--- src/rtl/blink_pkg.sv ---
// ---------------------------------------------------------------------------
// blink_pkg
// Shared definitions for the blink meter and the blink generator.
//   blink_state_t : segment-tracking FSM states (IDLE / HIGH / LOW)
//   ticks_per_ms  : clock cycles per millisecond, never less than 1
//   ms_to_ticks   : converts a millisecond count into clock cycles
// ---------------------------------------------------------------------------
package blink_pkg;

  typedef enum logic [1:0] {
    ST_IDLE = 2'd0,
    ST_HIGH = 2'd1,
    ST_LOW  = 2'd2
  } blink_state_t;

  // Clocks slower than 1 kHz still get one tick per millisecond so the
  // prescaler never degenerates to a zero-length count.
  function automatic int ticks_per_ms(input int f_clk_hz);
    return ((f_clk_hz / 1000) < 1) ? 1 : (f_clk_hz / 1000);
  endfunction

  function automatic int ms_to_ticks(input int f_clk_hz, input int ms);
    return ticks_per_ms(f_clk_hz) * ms;
  endfunction

endpackage

--- src/rtl/blink_meter_sig_sync.sv ---
// ---------------------------------------------------------------------------
// sig_sync
// Brings the asynchronous blink input into the clk domain and flags edges.
//   clk    : system clock, rising edge
//   rst_n  : asynchronous active-low clear of all three flops
//   sig_in : raw pin, asynchronous to clk
//   s      : synchronized level (second synchronizer flop)
//   rise   : s is 1 and was 0 on the previous cycle
//   fall   : s is 0 and was 1 on the previous cycle
// A pin change reaches rise/fall after two clocks and is acted on by the
// consumer at the third clock edge.
// ---------------------------------------------------------------------------
module sig_sync (
  input  logic clk,
  input  logic rst_n,
  input  logic sig_in,
  output logic s,
  output logic rise,
  output logic fall
);

  logic r_meta;
  logic r_sync;
  logic r_prev;

  always_ff @(posedge clk or negedge rst_n) begin
    if (!rst_n) begin
      r_meta <= 1'b0;
      r_sync <= 1'b0;
      r_prev <= 1'b0;
    end else begin
      r_meta <= sig_in;
      r_sync <= r_meta;
      r_prev <= r_sync;
    end
  end

  assign s    = r_sync;
  assign rise = r_sync & ~r_prev;
  assign fall = ~r_sync & r_prev;

endmodule

--- src/rtl/blink_meter.sv ---
// ---------------------------------------------------------------------------
// blink_meter
// Measures the high and low segment lengths of a slow blink waveform in
// milliseconds and flags an input that has stopped toggling.
//   clk         : system clock, rising edge
//   rst_n       : asynchronous active-low reset (release synchronized outside)
//   sig_in      : blink waveform, asynchronous to clk
//   on_ms       : last complete high-segment length, ms
//   off_ms      : last complete low-segment length, ms
//   period_ms   : on_ms + off_ms, one bit wider so it never saturates
//   meas_valid  : one-cycle pulse when a new on/off pair is published
//   stuck       : current segment has lasted at least TIMEOUT_MS
//   stuck_level : synchronized level while stuck, 0 otherwise
//   dbg_state   : current FSM state (blink_state_t encoding)
//
// Handshake: meas_valid is a pure strobe with no ready; on_ms, off_ms and
// period_ms change only in the cycle meas_valid is high and hold otherwise,
// so a consumer may sample them on the strobe or any time afterwards.
//
// A segment of N cycles (edge detection to edge detection) reports
// floor(N / TICKS_PER_MS) ms. The counters restart on the detection cycle,
// so the value latched at the next edge is the counter value including the
// detection cycle itself (w_ms_next).
// ---------------------------------------------------------------------------
module blink_meter
  import blink_pkg::*;
#(
  parameter int F_CLK_HZ   = 25_000_000,
  parameter int MS_W       = 16,
  parameter int TIMEOUT_MS = 2000
) (
  input  logic            clk,
  input  logic            rst_n,
  input  logic            sig_in,
  output logic [MS_W-1:0] on_ms,
  output logic [MS_W-1:0] off_ms,
  output logic [MS_W:0]   period_ms,
  output logic            meas_valid,
  output logic            stuck,
  output logic            stuck_level,
  output logic [1:0]      dbg_state
);

  localparam int TICKS_PER_MS = ticks_per_ms(F_CLK_HZ);
  localparam int PRE_W        = (TICKS_PER_MS > 1) ? $clog2(TICKS_PER_MS) : 1;
  localparam logic [PRE_W-1:0] PRE_LAST = PRE_W'(TICKS_PER_MS - 1);
  localparam logic [MS_W-1:0]  MS_MAX   = '1;

  // A timeout beyond the saturated counter range can never be reached;
  // the comparison is then constant-false rather than truncated.
  localparam int  MS_MAX_INT        = (2 ** MS_W) - 1;
  localparam bit  TIMEOUT_REACHABLE = (TIMEOUT_MS <= MS_MAX_INT);
  localparam logic [MS_W-1:0] TIMEOUT_VAL =
    TIMEOUT_REACHABLE ? MS_W'(TIMEOUT_MS) : MS_MAX;

  // Synchronizer / edge detector
  logic w_s;
  logic w_rise;
  logic w_fall;
  logic w_edge;

  sig_sync u_sig_sync (
    .clk    (clk),
    .rst_n  (rst_n),
    .sig_in (sig_in),
    .s      (w_s),
    .rise   (w_rise),
    .fall   (w_fall)
  );

  assign w_edge = w_rise | w_fall;

  // Segment timing: prescaler wraps every TICKS_PER_MS cycles and bumps the
  // ms counter, which sticks at its maximum instead of wrapping.
  logic [PRE_W-1:0] r_pre;
  logic [MS_W-1:0]  r_ms;
  logic             w_tick;
  logic [PRE_W-1:0] w_pre_next;
  logic [MS_W-1:0]  w_ms_next;
  logic             w_timeout;

  assign w_tick     = (r_pre == PRE_LAST);
  assign w_pre_next = w_tick ? '0 : (r_pre + PRE_W'(1));
  assign w_ms_next  = (w_tick && (r_ms != MS_MAX)) ? (r_ms + MS_W'(1)) : r_ms;
  assign w_timeout  = TIMEOUT_REACHABLE && (w_ms_next >= TIMEOUT_VAL);

  always_ff @(posedge clk or negedge rst_n) begin
    if (!rst_n) begin
      r_pre <= '0;
      r_ms  <= '0;
    end else if (w_edge) begin
      r_pre <= '0;
      r_ms  <= '0;
    end else begin
      r_pre <= w_pre_next;
      r_ms  <= w_ms_next;
    end
  end

  // Segment FSM with registered results
  blink_state_t    r_state;
  logic [MS_W-1:0] r_pend_on;
  logic [MS_W-1:0] r_on;
  logic [MS_W-1:0] r_off;
  logic [MS_W:0]   r_period;
  logic            r_meas_valid;
  logic            r_stuck;
  logic            r_stuck_level;

  always_ff @(posedge clk or negedge rst_n) begin
    if (!rst_n) begin
      r_state       <= ST_IDLE;
      r_pend_on     <= '0;
      r_on          <= '0;
      r_off         <= '0;
      r_period      <= '0;
      r_meas_valid  <= 1'b0;
      r_stuck       <= 1'b0;
      r_stuck_level <= 1'b0;
    end else begin
      r_meas_valid <= 1'b0;
      if (w_edge) begin
        // An edge always ends a stuck condition; the FSM is already in IDLE
        // then, so the edge is handled as an IDLE edge below. An edge also
        // wins over a timeout landing on the same cycle.
        r_stuck       <= 1'b0;
        r_stuck_level <= 1'b0;
        case (r_state)
          ST_IDLE: begin
            // Falling edges here only end a partial segment; discard it.
            if (w_rise) begin
              r_state <= ST_HIGH;
            end
          end
          ST_HIGH: begin
            if (w_fall) begin
              r_pend_on <= w_ms_next;
              r_state   <= ST_LOW;
            end
          end
          ST_LOW: begin
            if (w_rise) begin
              r_on         <= r_pend_on;
              r_off        <= w_ms_next;
              r_period     <= {1'b0, r_pend_on} + {1'b0, w_ms_next};
              r_meas_valid <= 1'b1;
              r_state      <= ST_HIGH;
            end
          end
          default: begin
            r_state <= ST_IDLE;
          end
        endcase
      end else if (w_timeout) begin
        // Input stopped toggling: abandon the period in progress but keep
        // the last published measurement.
        r_stuck       <= 1'b1;
        r_stuck_level <= w_s;
        r_state       <= ST_IDLE;
      end
    end
  end

  assign on_ms       = r_on;
  assign off_ms      = r_off;
  assign period_ms   = r_period;
  assign meas_valid  = r_meas_valid;
  assign stuck       = r_stuck;
  assign stuck_level = r_stuck_level;
  assign dbg_state   = r_state;

endmodule
--- config.mk ---
export PLATFORM = asap7
export DESIGN_NAME = blink_meter
export DESIGN_NICKNAME = d
export VERILOG_FILES = /design/src/rtl/blink_pkg.sv /design/src/rtl/blink_meter_sig_sync.sv /design/src/rtl/blink_meter.sv
export SDC_FILE = /design/constraint.sdc
export NUM_CORES = 1
export LEC_CHECK = 0
export ABC_AREA = 1
export BUFFER_PORTS_ARGS = -buffer_cell BUFx2_ASAP7_75t_R
export CAP_MARGIN = 10
export CORE_AREA = 1 1 17.1 17.3
export CORNER = WC
export CTS_CLUSTER_DIAMETER = 15
export CTS_CLUSTER_SIZE = 8
export DETAILED_ROUTE_END_ITERATION = 8
export DIE_AREA = 0 0 18.1 18.3
export PLACE_DENSITY = 0.62
export SLEW_MARGIN = 15
export SYNTH_ARGS = -nofsm -noshare
export SYNTH_HDL_FRONTEND = slang
export SYNTH_SLANG_ARGS = --single-unit
--- constraint.sdc ---
# times in ps, capacitances in fF
create_clock -name clk -period 800 [get_ports clk]
set_input_delay 160 -clock clk [delete_from_list [all_inputs] [get_ports clk]]
set_output_delay 160 -clock clk [all_outputs]
set_load 2 [all_outputs]
== Word-level counts from Yosys, hierarchy flattened ==
Index checks and enable logic that the tools add are counted.
Cells by class
  eq/ne operators: 6
  bitwise gates (word level): 5
  add/subtract/negate cells: 3
  reductions and logical operators: 7
  order comparisons: 1
  mux-type cells: 16
Operator list (number)
  $mux W16: 2
  $mux W15: 2
  $add A16 B16 Y17: 1
  $add A16 B1 Y16 const B: 1
  $ge A16 B11 Y1 const B: 1
  $ne A16 B16 Y1 const B: 1
  $add A15 B1 Y15 const B: 1
  $eq A15 B15 Y1 const B: 1
  $reduce_and A3 Y1: 3
  $mux W2: 4
  $mux W1: 7
  $ne A3 B3 Y1 const B: 2
  $pmux W2 S2: 1
  $and A1 B1 Y1: 2
  $eq A2 B1 Y1 const B: 1
  $eq A2 B2 Y1 const B: 1
  $logic_not A2 Y1: 1
  $not A1 Y1: 2
  $reduce_bool A2 Y1: 1
  $reduce_or A2 Y1: 1
  $logic_and A1 B1 Y1: 1
  $or A1 B1 Y1: 1
Word-level totals
  logic and storage cells: 51
  bits of input ports: 3
  output and inout bits: 54
  bits in registers: 104

== Logic depth before layout (Yosys ltp) ==
Gate-level depths: netlist of run 1.
  word-level depth: 6
  gate-level depth with buffers: 19
  gate-level depth less buffers: 19

== Hierarchy ==
A second synthesis of run 1 with hierarchy kept.
Unflattened totals
  cell total of the unflattened synthesis: 822
  area total of the unflattened synthesis: 104.582 µm²
Modules (own cells, without submodules)
  blink_meter: sequential area each 38.287 µm², cells each 813, area each 102.979 µm², times used 1
  sig_sync: sequential area each 1.137 µm², cells each 9, area each 1.604 µm², times used 1

== Worst setup path before layout of run 1 ==
Ideal clock, no wire load.
  path type: register to register
  from: register r_ms[1]
  to: register r_period[10] (netlist: period_ms[10])
  slack: 93.0 ps
  cell stages (with the launch flop): 15
  buffers on the path: 0
  arrival time: 670.2 ps
  library setup time: 36.9 ps
  clock period less this slack: 707.0 ps
  required time: 763.1 ps
  cells stage by stage: DFFASRHQNx1 NOR2x2 NAND2x2 NOR2x2 NAND2x2 NAND2x2 XOR2x2 NOR2x2 FAx1 AOI21x1 AOI21x1 OAI21x1 AO21x1 XOR2x1 AOI21x1
Between the ends
  cells in the longest elaborated chain, start to end: 4
  elaborated cells between the ends (all ways): 5
  classes of those cells: add/sub: 2; eq/ne: 1; mux: 1; reduce/logical: 1
Ends and longest elaborated chain
  start: declaration: RTL line blink_meter.sv:76  | logic [MS_W-1:0] r_ms;
  start signal: assignment: RTL line blink_meter.sv:96  | r_ms <= w_ms_next;
  branches (longest 2 deep; another with $add A16 B1 Y16)
  $mux W16 (*): RTL line blink_meter.sv:84  | assign w_ms_next = (w_tick && (r_ms != MS_MAX)) ? (r_ms + MS_W'(1)) : r_ms;
  $add A16 B16 Y17 (*): RTL line blink_meter.sv:145  | r_period <= {1'b0, r_pend_on} + {1'b0, w_ms_next};
  end signal: assignment: RTL line blink_meter.sv:145
  end: declaration: RTL line blink_meter.sv:105  | logic [MS_W:0] r_period;
Mark *: on every way between the ends.
A chain may end at the register's enable or synchronous reset.

== Worst setup path in the final report of run 1 ==
  from: register r_pre[4]
  to: register r_period[15] (netlist: period_ms[15])
Between the ends
  cells in the longest elaborated chain, start to end: 4
Ends and longest elaborated chain
  start: declaration: RTL line blink_meter.sv:75  | logic [PRE_W-1:0] r_pre;
  start signal: assignment: RTL line blink_meter.sv:95  | r_pre <= w_pre_next;
  $eq A15 B15 Y1: RTL line blink_meter.sv:82  | assign w_tick = (r_pre == PRE_LAST);
  $logic_and A1 B1 Y1: RTL line blink_meter.sv:84
  $mux W16: RTL line blink_meter.sv:84
  $add A16 B16 Y17: RTL line blink_meter.sv:145
No other way between the ends.

==> results of run 1 <==
-- power groups by stage --
stage / Sequential (mW) / Clock, mW / Combinational (mW)
final: 0.0822 / 0.0664 / 0.0365
after global routing: 0.0825 / 0.0709 / 0.0391
after CTS: 0.0822 / 0.0678 / 0.0370
after detailed placement: 0.0848 / 0 / 0.0368
after global placement: 0.0847 / 0 / 0.0368
after floorplan: 0.0845 / 0 / 0.0270
-- registers in the layout, summed over array words and instances, names as in the netlist, 2 cells and up --
| name | flops |
|---|---|
| dbg_state | 2 |
| period_ms | 17 |
| off_ms | 16 |
| r_pend_on | 16 |
| r_pre | 15 |
| r_ms | 16 |
| on_ms | 16 |
-- synthesized netlist by cell type, drive strengths merged (3+ instances only) --
master / instances / area (um^2)
XOR2: 31 / 4.99
OR3: 3 / 0.262
AOI21: 36 / 4.20
AND3: 19 / 1.66
NOR3: 7 / 1.12
DFFASRHQN: 104 / 39.4
AND2: 24 / 2.10
NAND2: 103 / 9.94
NAND3: 10 / 1.60
OA21: 10 / 1.02
INV: 153 / 6.82
AO21: 70 / 6.14
XNOR2: 4 / 0.642
OAI21: 38 / 4.43
BUF: 19 / 1.92
NOR2: 153 / 14.3
-- metrics by stage --
step	instances	util
floorplan	897	-
global placement	1074	0.437
detailed placement	1074	0.437
CTS	1090	0.444
global route	1092	0.445
finish	1092	0.445
-- cells by family after synthesis --
group           after synthesis  synth area share
fa+ha+maj                     3           0.00459
simple gates                323             0.308
compound gates              156             0.158
flops                       104             0.387
buf+inv                     172            0.0860
other cells                   1          0.000430
xor+xnor                     35            0.0553
-- timing repair --
action / in CTS / in global routing
resized for setup: 0 / 1
setup buffers: 0 / 2
endpoints found under the setup margin: 0 / 2
-- how the worst min path moves through the flow --
stage                              to  slack, ps  cells after the start
floorplan                u_sig_sync.s         67                      1
global placement         u_sig_sync.s         68                      1
detailed placement       u_sig_sync.s         70                      1
CTS                 u_sig_sync.r_meta         51                      1
global route        u_sig_sync.r_meta         45                      1
finish              u_sig_sync.r_meta         54                      1
-- final cells by class --
cell class | instances | area (um^2) | area share
Timing Repair Buffer | 78 | 5.88 | 0.0508
Tap cell | 120 | 3.50 | 0.0303
Multi-Input combinational cell | 517 | 53.5 | 0.463
Clock inverter | 5 | 0.671 | 0.00580
Inverter | 153 | 6.82 | 0.0590
Sequential cell | 104 | 39.4 | 0.341
Tie cell | 104 | 4.55 | 0.0394
Clock buffer | 11 | 1.20 | 0.0103
-- cell usage in the layout, fill, tap and decap left out, drive strengths merged --
| cell | instances |
|---|---|
| INV | 157 |
| NOR2 | 153 |
| DFFASRHQN | 104 |
| TIEHI | 104 |
| NAND2 | 103 |
| BUF | 89 |
| AO21 | 70 |
| OAI21 | 38 |
| AOI21 | 36 |
| XOR2 | 31 |
| AND2 | 24 |
| AND3 | 19 |
| NAND3 | 10 |
| OA21 | 10 |
| NOR3 | 7 |
| XNOR2 | 4 |
| OR3 | 3 |
| OR2 | 2 |
| AND4 | 2 |
| MAJ | 2 |
| AOI22 | 1 |
| OA211 | 1 |
| FA | 1 |
| CKINVDC | 1 |
-- layer usage --
| metal | vias to the layer above | share of wire | track usage |
|---|---|---|---|
| M1 | 2654 | - | - |
| M2 | 3683 | 0.45 | 0.191 |
| M3 | 246 | 0.47 | 0.140 |
| M4 | 37 | 0.059 | 0.0167 |
| M5 | 0 | 0.013 | 0.0125 |
| M6 | 0 | 0 | 0 |
| M7 | - | 0 | 0 |
==> run_results.csv, run 1 <==
group,metric,value,unit
power,switchingPower,69.1,uW
clock_tree,cts.clk_slew.worst_paths,49,ps
sta,final.min_clock_period,756,ps
global_routing,grt_pass1_vias,6099,
finish,diodes,0,
sta,finalSetupViolCount,0,
sta,fmax,1320,MHz
clock_tree,clock-sinks,104,
finish,design_area,116,um^2
synth,synth_warnings,1,
clock_tree,cts_root_buffer,"BUFx4",
placed_design,placed_area,114,um^2
floorplanning,chipWidth,18.1,um
power,p_seq_frac,0.444,
routing,wl_m4,114,um
clock_tree,cts_hold_buffers,0,
placed_design,dp_slack,40.7,ps
synth,synth_cells,794,
floorplanning,placementRows,60,
synth,synth_area_per_cell,0.128,um^2
critical_path,path_max_fanout,12,
power,combPwrFrac,0.197,
routing,via_per_inst,6.06,
global_routing,grt_overflow,0,
power,leakage,1280,nW
hold_path,hold_class,"input port to flop",
finish,layout-drive-gt1-share,0.215,
hold_path,min_from,"sig_in",
routing,route.detailed.drc,0,
synth,ys_ff_latch,104,
critical_path,cp_num_cells,18,
critical_path,cpMaxStageDelayCell,"DFFASRHQNx1",
run,maxCapViolCount,0,
power,power_frac_clock,0.359,
finish,finalNetCount,971,
routing,drt-initial-drc-count,167,
sta,final.setup.worst_slack,43.8,ps
critical_path,reg2reg_from,"r_pre[4]",
critical_path,cp.buffers_inverters,3,
placed_design,io_buffers,56,
routing,wirelength,1.94,mm
critical_path,regToRegEndpoint,"period_ms[15]",
routing,ant_nets,0,
global_routing,track_usage,0.0733,
sta,worst_pin_slew,250,ps
routing,num_vias,6620,
critical_path,crit_arrival,829,ps
critical_path,critPathMostFrequentCell,"NAND2x1",
floorplanning,initial_core_util,0.392,
placed_design,dp_hpwl,1.52,mm
sta,rsz0062_at_grt,"no",
synth,synth-async-reset-ratio,1.00,
clock_tree,clk_latency,101,ps
floorplanning,die_height,18.3,um
synth,synth-main-ff-cell,"DFFASRHQNx1",
floorplanning,dieArea,331,um^2
finish,areaGrowthSynthToFinish,13.6,%
critical_path,path_class,"flop to flop",
critical_path,start_kind,"flop",
power,switching_share,0.373,
routing,routed-wl-m3,918,um
power,peakVddDrop,848,uV
sta,maxSlewHeadroom,0.220,
synth,synth_area,102,um^2
routing,drt_pass1_iterations,4,
placed_design,gp_congestion,0.592,
critical_path,path_cells,"INVx1, NOR2x1, NAND2x1, NOR2x1, NAND2x1, NOR2x2, BUFx2, NAND2x1, NAND2x2, XOR2x2, INVx1, NAND2x1, NOR2x1, NAND2x1, NOR2x1, NOR3x1, OAI21x1, NAND2x2",
clock_tree,htree_levels,3,
sta,tns,0,ps
critical_path,r2r_cells,18,
global_routing,grt_max_degree,73,
finish,n_fill_cell,1427,
clock_tree,cts_made_buffers,9,
global_routing,grt_pass1_wl,3.15,mm
power,powerDensity,1600,nW/um^2
routing,wl_m2,876,um
sta,worst_hold_slack,53.8,ps
floorplanning,ios,57,
critical_path,required,873,ps
status,status,"completed",
synth,synth_cell_types,32,
sta,slew_viol_final,0,
critical_path,r2r_slack,44,ps
critical_path,worst_setup_path_end_kind,"flop",
critical_path,crit_family,"simple AND/OR/NAND/NOR gates",
synth,yosysSeqAreaShare,0.387,
power,power,185,uW
critical_path,max_stage_delay,122,ps
routing,wl_per_cell,1.77,um
power,internal_power,115,uW
sta,fin_crit_sh,0.945,
clock_tree,max-clock-path-buffers,2,
critical_path,endpoint,"period_ms[15]",
critical_path,crit_start,"r_pre[4]",
sta,final_hold_viol_count,0,
floorplanning,core_area,260,um^2
clock_tree,cts_tree,"done",
sta,clock_skew,8.90,ps
Note: power is estimated with default switching activity, not from simulation.
==> run 2, diff against run 1 <==
==> constraint.sdc (replaced) <==
# times in ps, capacitances in fF
create_clock -name clk -period 800 [get_ports clk]
set_input_delay 0 -clock clk [delete_from_list [all_inputs] [get_ports clk]]
set_output_delay 0 -clock clk [all_outputs]
set_load 2 [all_outputs]
==> run_results.csv, run 2 (synthesis results as in run 1) <==
group,metric,value,unit
status,status,"completed",
floorplanning,initial_core_util,0.392,
critical_path,r2r_cells,17,
floorplanning,die_height,18.3,um
critical_path,path_cells,"NOR2x2, NAND2x2, NOR2x2, AND2x2, NOR2x2, NAND2x1, NAND2x2, INVx2, FAx1, AOI21x1, AOI21x1, OAI21x1, INVx1, NOR2x1, OAI21x1, NAND2x1, AOI21x1",
finish,diodes,0,
routing,wl_per_cell,1.77,um
finish,layout-drive-gt1-share,0.224,
power,combPwrFrac,0.201,
global_routing,grt_pass1_wl,3.15,mm
sta,finalSetupViolCount,0,
power,powerDensity,1600,nW/um^2
critical_path,max_stage_delay,118,ps
power,switching_share,0.373,
finish,final_common_cell,"INVx1",
finish,layout_common_cells,"144 x INVx1, 137 x NOR2x1, 104 x DFFASRHQNx1, 104 x TIEHIx1, 87 x NAND2x1",
clock_tree,htree_levels,3,
clock_tree,cts.clk_slew.worst_paths,49,ps
power,peakVddDrop,870,uV
sta,fin_crit_sh,0.951,
critical_path,path_class,"flop to flop",
clock_tree,cts_tree,"done",
floorplanning,placementRows,60,
finish,largest_reg_flops,17,
sta,final.min_clock_period,761,ps
critical_path,regToRegEndpoint,"period_ms[14]",
floorplanning,ios,57,
finish,finalNetCount,982,
sta,fmax,1310,MHz
critical_path,required,866,ps
placed_design,placed_area,114,um^2
clock_tree,cts_root_buffer,"BUFx4",
critical_path,path_max_fanout,14,
power,p_seq_frac,0.442,
placed_design,dp_hpwl,1.52,mm
power,power_frac_clock,0.357,
hold_path,hold_class,"input port to async pin",
sta,slew_viol_final,0,
critical_path,start_kind,"flop",
critical_path,r2r_slack,39,ps
critical_path,reg2reg_from,"r_ms[0]",
floorplanning,chipWidth,18.1,um
power,leakage,1300,nW
routing,via_per_inst,6.10,
power,internal_power,115,uW
placed_design,gp_congestion,0.602,
sta,final_hold_viol_count,0,
clock_tree,max-clock-path-buffers,2,
routing,wirelength,1.96,mm
routing,route.detailed.drc,0,
clock_tree,cts_made_buffers,9,
placed_design,io_buffers,56,
finish,areaGrowthSynthToFinish,14.6,%
routing,drt-initial-drc-count,103,
global_routing,grt_overflow,0,
finish,design_area,117,um^2
critical_path,worst_setup_path_end_kind,"flop",
global_routing,track_usage,0.0736,
sta,tns,0,ps
run,maxCapViolCount,0,
clock_tree,clk_latency,100,ps
floorplanning,core_area,260,um^2
critical_path,crit_arrival,827,ps
power,switchingPower,69.3,uW
clock_tree,clock-sinks,104,
sta,worst_pin_slew,278,ps
sta,clock_skew,9.12,ps
floorplanning,dieArea,331,um^2
global_routing,grt_pass1_vias,6228,
global_routing,grt_max_degree,75,
routing,ant_nets,0,
sta,rsz0062_at_grt,"no",
sta,maxSlewHeadroom,0.133,
routing,num_vias,6724,
routing,drt_pass1_iterations,3,
critical_path,cpMaxStageDelayCell,"DFFASRHQNx1",
==> run 2: changes by cell type in the layout (fill, tap and decap cells not counted) <==
cell     change
BUFx16f      +1
BUFx2       +10
BUFx5        +1
BUFx6f       -1
==> run 2: power by group through the flow <==
stage | Sequential (mW) | Clock [mW] | Combinational (mW)
after floorplan | 0.0845 | 0 | 0.0270
final | 0.0822 | 0.0664 | 0.0375
after global placement | 0.0847 | 0 | 0.0368
after CTS | 0.0822 | 0.0680 | 0.0375
after global routing | 0.0825 | 0.0712 | 0.0401
after detailed placement | 0.0848 | 0 | 0.0368
==> run 2: cell type report <==
cell class                      count  area (um^2)
Clock buffer                       11         1.20
Clock inverter                      5        0.671
Fill cell                        1397          143
Inverter                          153         6.82
Multi-Input combinational cell    517         53.5
Sequential cell                   104         39.4
Tap cell                          120         3.50
Tie cell                          104         4.55
Timing Repair Buffer               89         6.90
==> run 2: critical path: cells and delay by family, from the launching register on <==
family	cells	cell delay [ps]
compound gates	5	150
fa+ha+maj	1	65
simple gates	9	337
flops	1	118
buf+inv	2	52
==> run 2: metal layers <==
metal / part of all wire / up-vias / global-route usage / wire, um
M1: - / 2676 / - / -
M2: 0.43 / 3749 / 0.187 / 848
M3: 0.49 / 274 / 0.144 / 951
M4: 0.070 / 25 / 0.0178 / 137
M5: 0.010 / 0 / 0.0114 / 20
M6: 0 / 0 / 0 / 0
M7: 0 / - / 0 / 0
==> run 2: repair_timing <==
item                                    4_1_cts  5_1_grt
hold buffers                                  8        1
endpoints found under the setup margin        0        1
setup buffers                                 0        4
gates resized for setup                       0        1
hold endpoints to repair                     31       36
==> run 2: worst max-delay path by stage <==
stage / startpoint / to / slack (ps) / cells past startpoint
after floorplan: r_ms[1] / period_ms[10] / 93 / 14
after global placement: r_pre[3] / period_ms[15] / 45 / 18
after detailed placement: r_pre[3] / period_ms[15] / 38 / 18
after CTS: r_pre[3] / period_ms[15] / 30 / 18
after global routing: r_ms[0] / period_ms[14] / 5 / 17
final: r_ms[0] / period_ms[14] / 39 / 17
==> run 2: metrics by stage <==
step / util / power, mW / instances / setup WS [ps] / hold WS [ps]
4_1_cts: 0.446 / 0.188 / 1098 / 29.9 / 9.21
6_report: 0.449 / 0.186 / 1103 / 39.1 / 8.26
3_3_place_gp: 0.437 / 0.121 / 1074 / 45.1 / 7.05
2_1_floorplan: - / 0.111 / 897 / 93.0 / -28.2
5_1_grt: 0.449 / 0.194 / 1103 / 4.60 / 4.14
3_5_place_dp: 0.437 / 0.122 / 1074 / 38.5 / 7.55
==> run 3, diff against run 2 <==
Settings changed: CORE_AREA 1 1 17.1 17.3 to 1 1 17.3 17.5, DIE_AREA 0 0 18.1 18.3 to 0 0 18.3 18.5, GPL_TIMING_DRIVEN set to 0, SLEW_MARGIN 15 to not set, SYNTH_HIERARCHICAL set to 1, SYNTH_MINIMUM_KEEP_SIZE set to 0.
==> run_results.csv, run 3 <==
group,metric,value,unit
routing,wirelength,2.00,mm
clock_tree,cts_tree,"done",
routing,ant_nets,0,
synth,synth_area,105,um^2
sta,final.setup.worst_slack,33.3,ps
finish,layout-drive-gt1-share,0.202,
critical_path,cp.buffers_inverters,2,
critical_path,path_class,"flop to flop",
synth,synth-main-ff-cell,"DFFASRHQNx1",
power,peakVddDrop,1750,uV
placed_design,dp.cells,1102,
synth,synth_area_leaders,"DFFASRHQNx1 38%, NOR2x1 12%, NAND2x1 8.3%",
global_routing,track_usage,0.0731,
placed_design,placed_area,117,um^2
placed_design,io_buffers,56,
sta,fmax,1300,MHz
sta,maxSlewHeadroom,0.480,
floorplanning,placementRows,60,
critical_path,max_stage_delay,132,ps
hold_path,hold_class,"input port to async pin",
finish,design_area,121,um^2
clock_tree,cts_made_buffers,9,
floorplanning,chipWidth,18.3,um
routing,drt-initial-drc-count,104,
global_routing,grt_use_m4,0.0168,
power,powerDensity,1610,nW/um^2
synth,synth_cells,822,
synth,synth_area_per_cell,0.127,um^2
critical_path,crit_arrival,843,ps
sta,final.min_clock_period,767,ps
placed_design,gp_congestion,0.554,
finish,final_common_cell,"INVx1",
floorplanning,core_area,263,um^2
global_routing,grt.m2_usage,0.165,
global_routing,grt_pass1_wl,3.18,mm
sta,tns,0,ps
clock_tree,cts.clk_slew.worst_paths,47,ps
critical_path,crit_family,"simple AND/OR/NAND/NOR gates",
routing,num_vias,6891,
power,switchingPower,73.9,uW
global_routing,use_m3,0.159,
clock_tree,htree_levels,3,
critical_path,required,876,ps
synth,ys_top_cells_by_count,"146 x INVx1, 142 x NOR2x1, 104 x DFFASRHQNx1",
sta,worst_hold_slack,8.23,ps
power,combPwrFrac,0.222,
floorplanning,initial_core_util,0.397,
floorplanning,dieArea,339,um^2
clock_tree,clk_latency,102,ps
critical_path,worst_setup_path_end_kind,"flop",
synth,synth_warnings,33,
routing,drt_pass1_iterations,4,
synth,ys_ff_latch,104,
critical_path,start_kind,"flop",
critical_path,path_cells,"NOR2x2, NAND2x2, NOR2x2, AND2x2, NOR2x2, BUFx6f, NAND2x1, AND2x2, INVx1, FAx1, AOI21x1, AOI21x1, OAI21x1, AO21x1, XOR2x2, AO21x1",
clock_tree,clock-sinks,104,
floorplanning,ios,57,
sta,finalSetupViolCount,0,
synth,synth_top_area_cell,"DFFASRHQNx1",
finish,layout_common_cells,"144 x INVx1, 142 x NOR2x1, 104 x DFFASRHQNx1, 104 x TIEHIx1, 98 x NAND2x1",
finish,finalNetCount,1017,
finish,largest_reg_flops,17,
power,switching_share,0.379,
synth,yosysSeqAreaShare,0.377,
synth,synth_cell_types,35,
run,maxCapViolCount,0,
critical_path,path_max_fanout,10,
power,power,195,uW
finish,areaGrowthSynthToFinish,15.6,%
finish,diodes,0,
sta,final_hold_viol_count,0,
sta,clock_skew,8.46,ps
routing,via_per_inst,6.06,
sta,worst_pin_slew,166,ps
routing,wl_per_cell,1.76,um
global_routing,busiest_layer,"M2",
clock_tree,cts_root_buffer,"BUFx4",
placed_design,dp_slack,-31.0,ps
synth,synth-async-reset-ratio,1.00,
synth,synth.top_cell.area_share,0.377,
power,internal_power,119,uW
critical_path,cpMaxStageDelayCell,"DFFASRHQNx1",
global_routing,grt_overflow,0,
sta,slew_viol_final,0,
sta,fin_crit_sh,0.958,
clock_tree,max-clock-path-buffers,2,
global_routing,grt_max_degree,46,
critical_path,critPathMostFrequentCell,"NOR2x2",
global_routing,grt_pass1_vias,6300,
finish,instances_no_fill,1138,
floorplanning,die_height,18.5,um
power,power_frac_clock,0.346,
finish,utilization,0.459,
power,leakage,1350,nW
power,p_seq_frac,0.431,
routing,route.detailed.drc,0,
placed_design,dp_hpwl,1.65,mm
synth,yosysMostFrequentCell,"INVx1",
status,status,"completed",
run 3: path summary, 6_finish.rpt:
check,startpoint,to,slack (ps),depth (start not counted)
max,r_ms[2],period_ms[10],33,16
max reg2reg,r_ms[2],period_ms[10],33,16
min in group clk,sig_in,u_sig_sync/r_meta,21,6
min,rst_n,off_ms[6],8,5
max in group asynchronous,rst_n,r_pend_on[15],638,6
min reg2reg,u_sig_sync/r_meta,u_sig_sync/s,66,1
run 3: kinds of logic after synthesis:
logic type,after synthesis,synth area share
simple gates,332,0.309
xor+xnor,27,0.0415
fa+ha+maj,3,0.00446
buf+inv,173,0.0866
flops,104,0.377
other cells,2,0.000836
compound gates,181,0.181
run 3: power groups by stage:
stage | clock network (mW) | logic (mW) | registers [mW]
CTS | 0.0687 | 0.0439 | 0.0840
floorplan | 0 | 0.0310 | 0.0861
finish | 0.0674 | 0.0433 | 0.0840
detailed placement | 0 | 0.0432 | 0.0865
global route | 0.0719 | 0.0463 | 0.0844
global placement | 0 | 0.0420 | 0.0865
run 3: cell type report:
class | instances | area [um^2]
timing repair buffer | 78 | 6.34
clock buffer | 10 | 1.09
sequential | 104 | 39.4
tie | 104 | 4.55
fill | 1533 | 142
tap | 120 | 3.50
inverter | 152 | 6.81
clock inverter | 6 | 0.831
buffer | 21 | 2.27
multi-input combinational | 543 | 56.1
run 3: tightest hold or removal path: stages:
cell   delay [ps]
BUFx2          19
BUFx2          22
BUFx2          23
BUFx5          26
BUFx2          77
run 3: metal layers:
metal	share of wire	up-vias	wire (um)
M1	-	2807	-
M2	0.41	3846	822
M3	0.53	195	1060
M4	0.045	43	90
M5	0.016	0	33
M6	0	0	0
M7	0	-	0
run 3: what timing repair did:
item                                    in CTS  in global routing
pin swaps                                    1                  1
cloned                                       0                  0
setup buffers                                1                 10
hold buffers                                 9                  0
gates resized for setup                      1                  2
hold endpoints to repair                   105                  0
endpoints found under the setup margin       4                  1
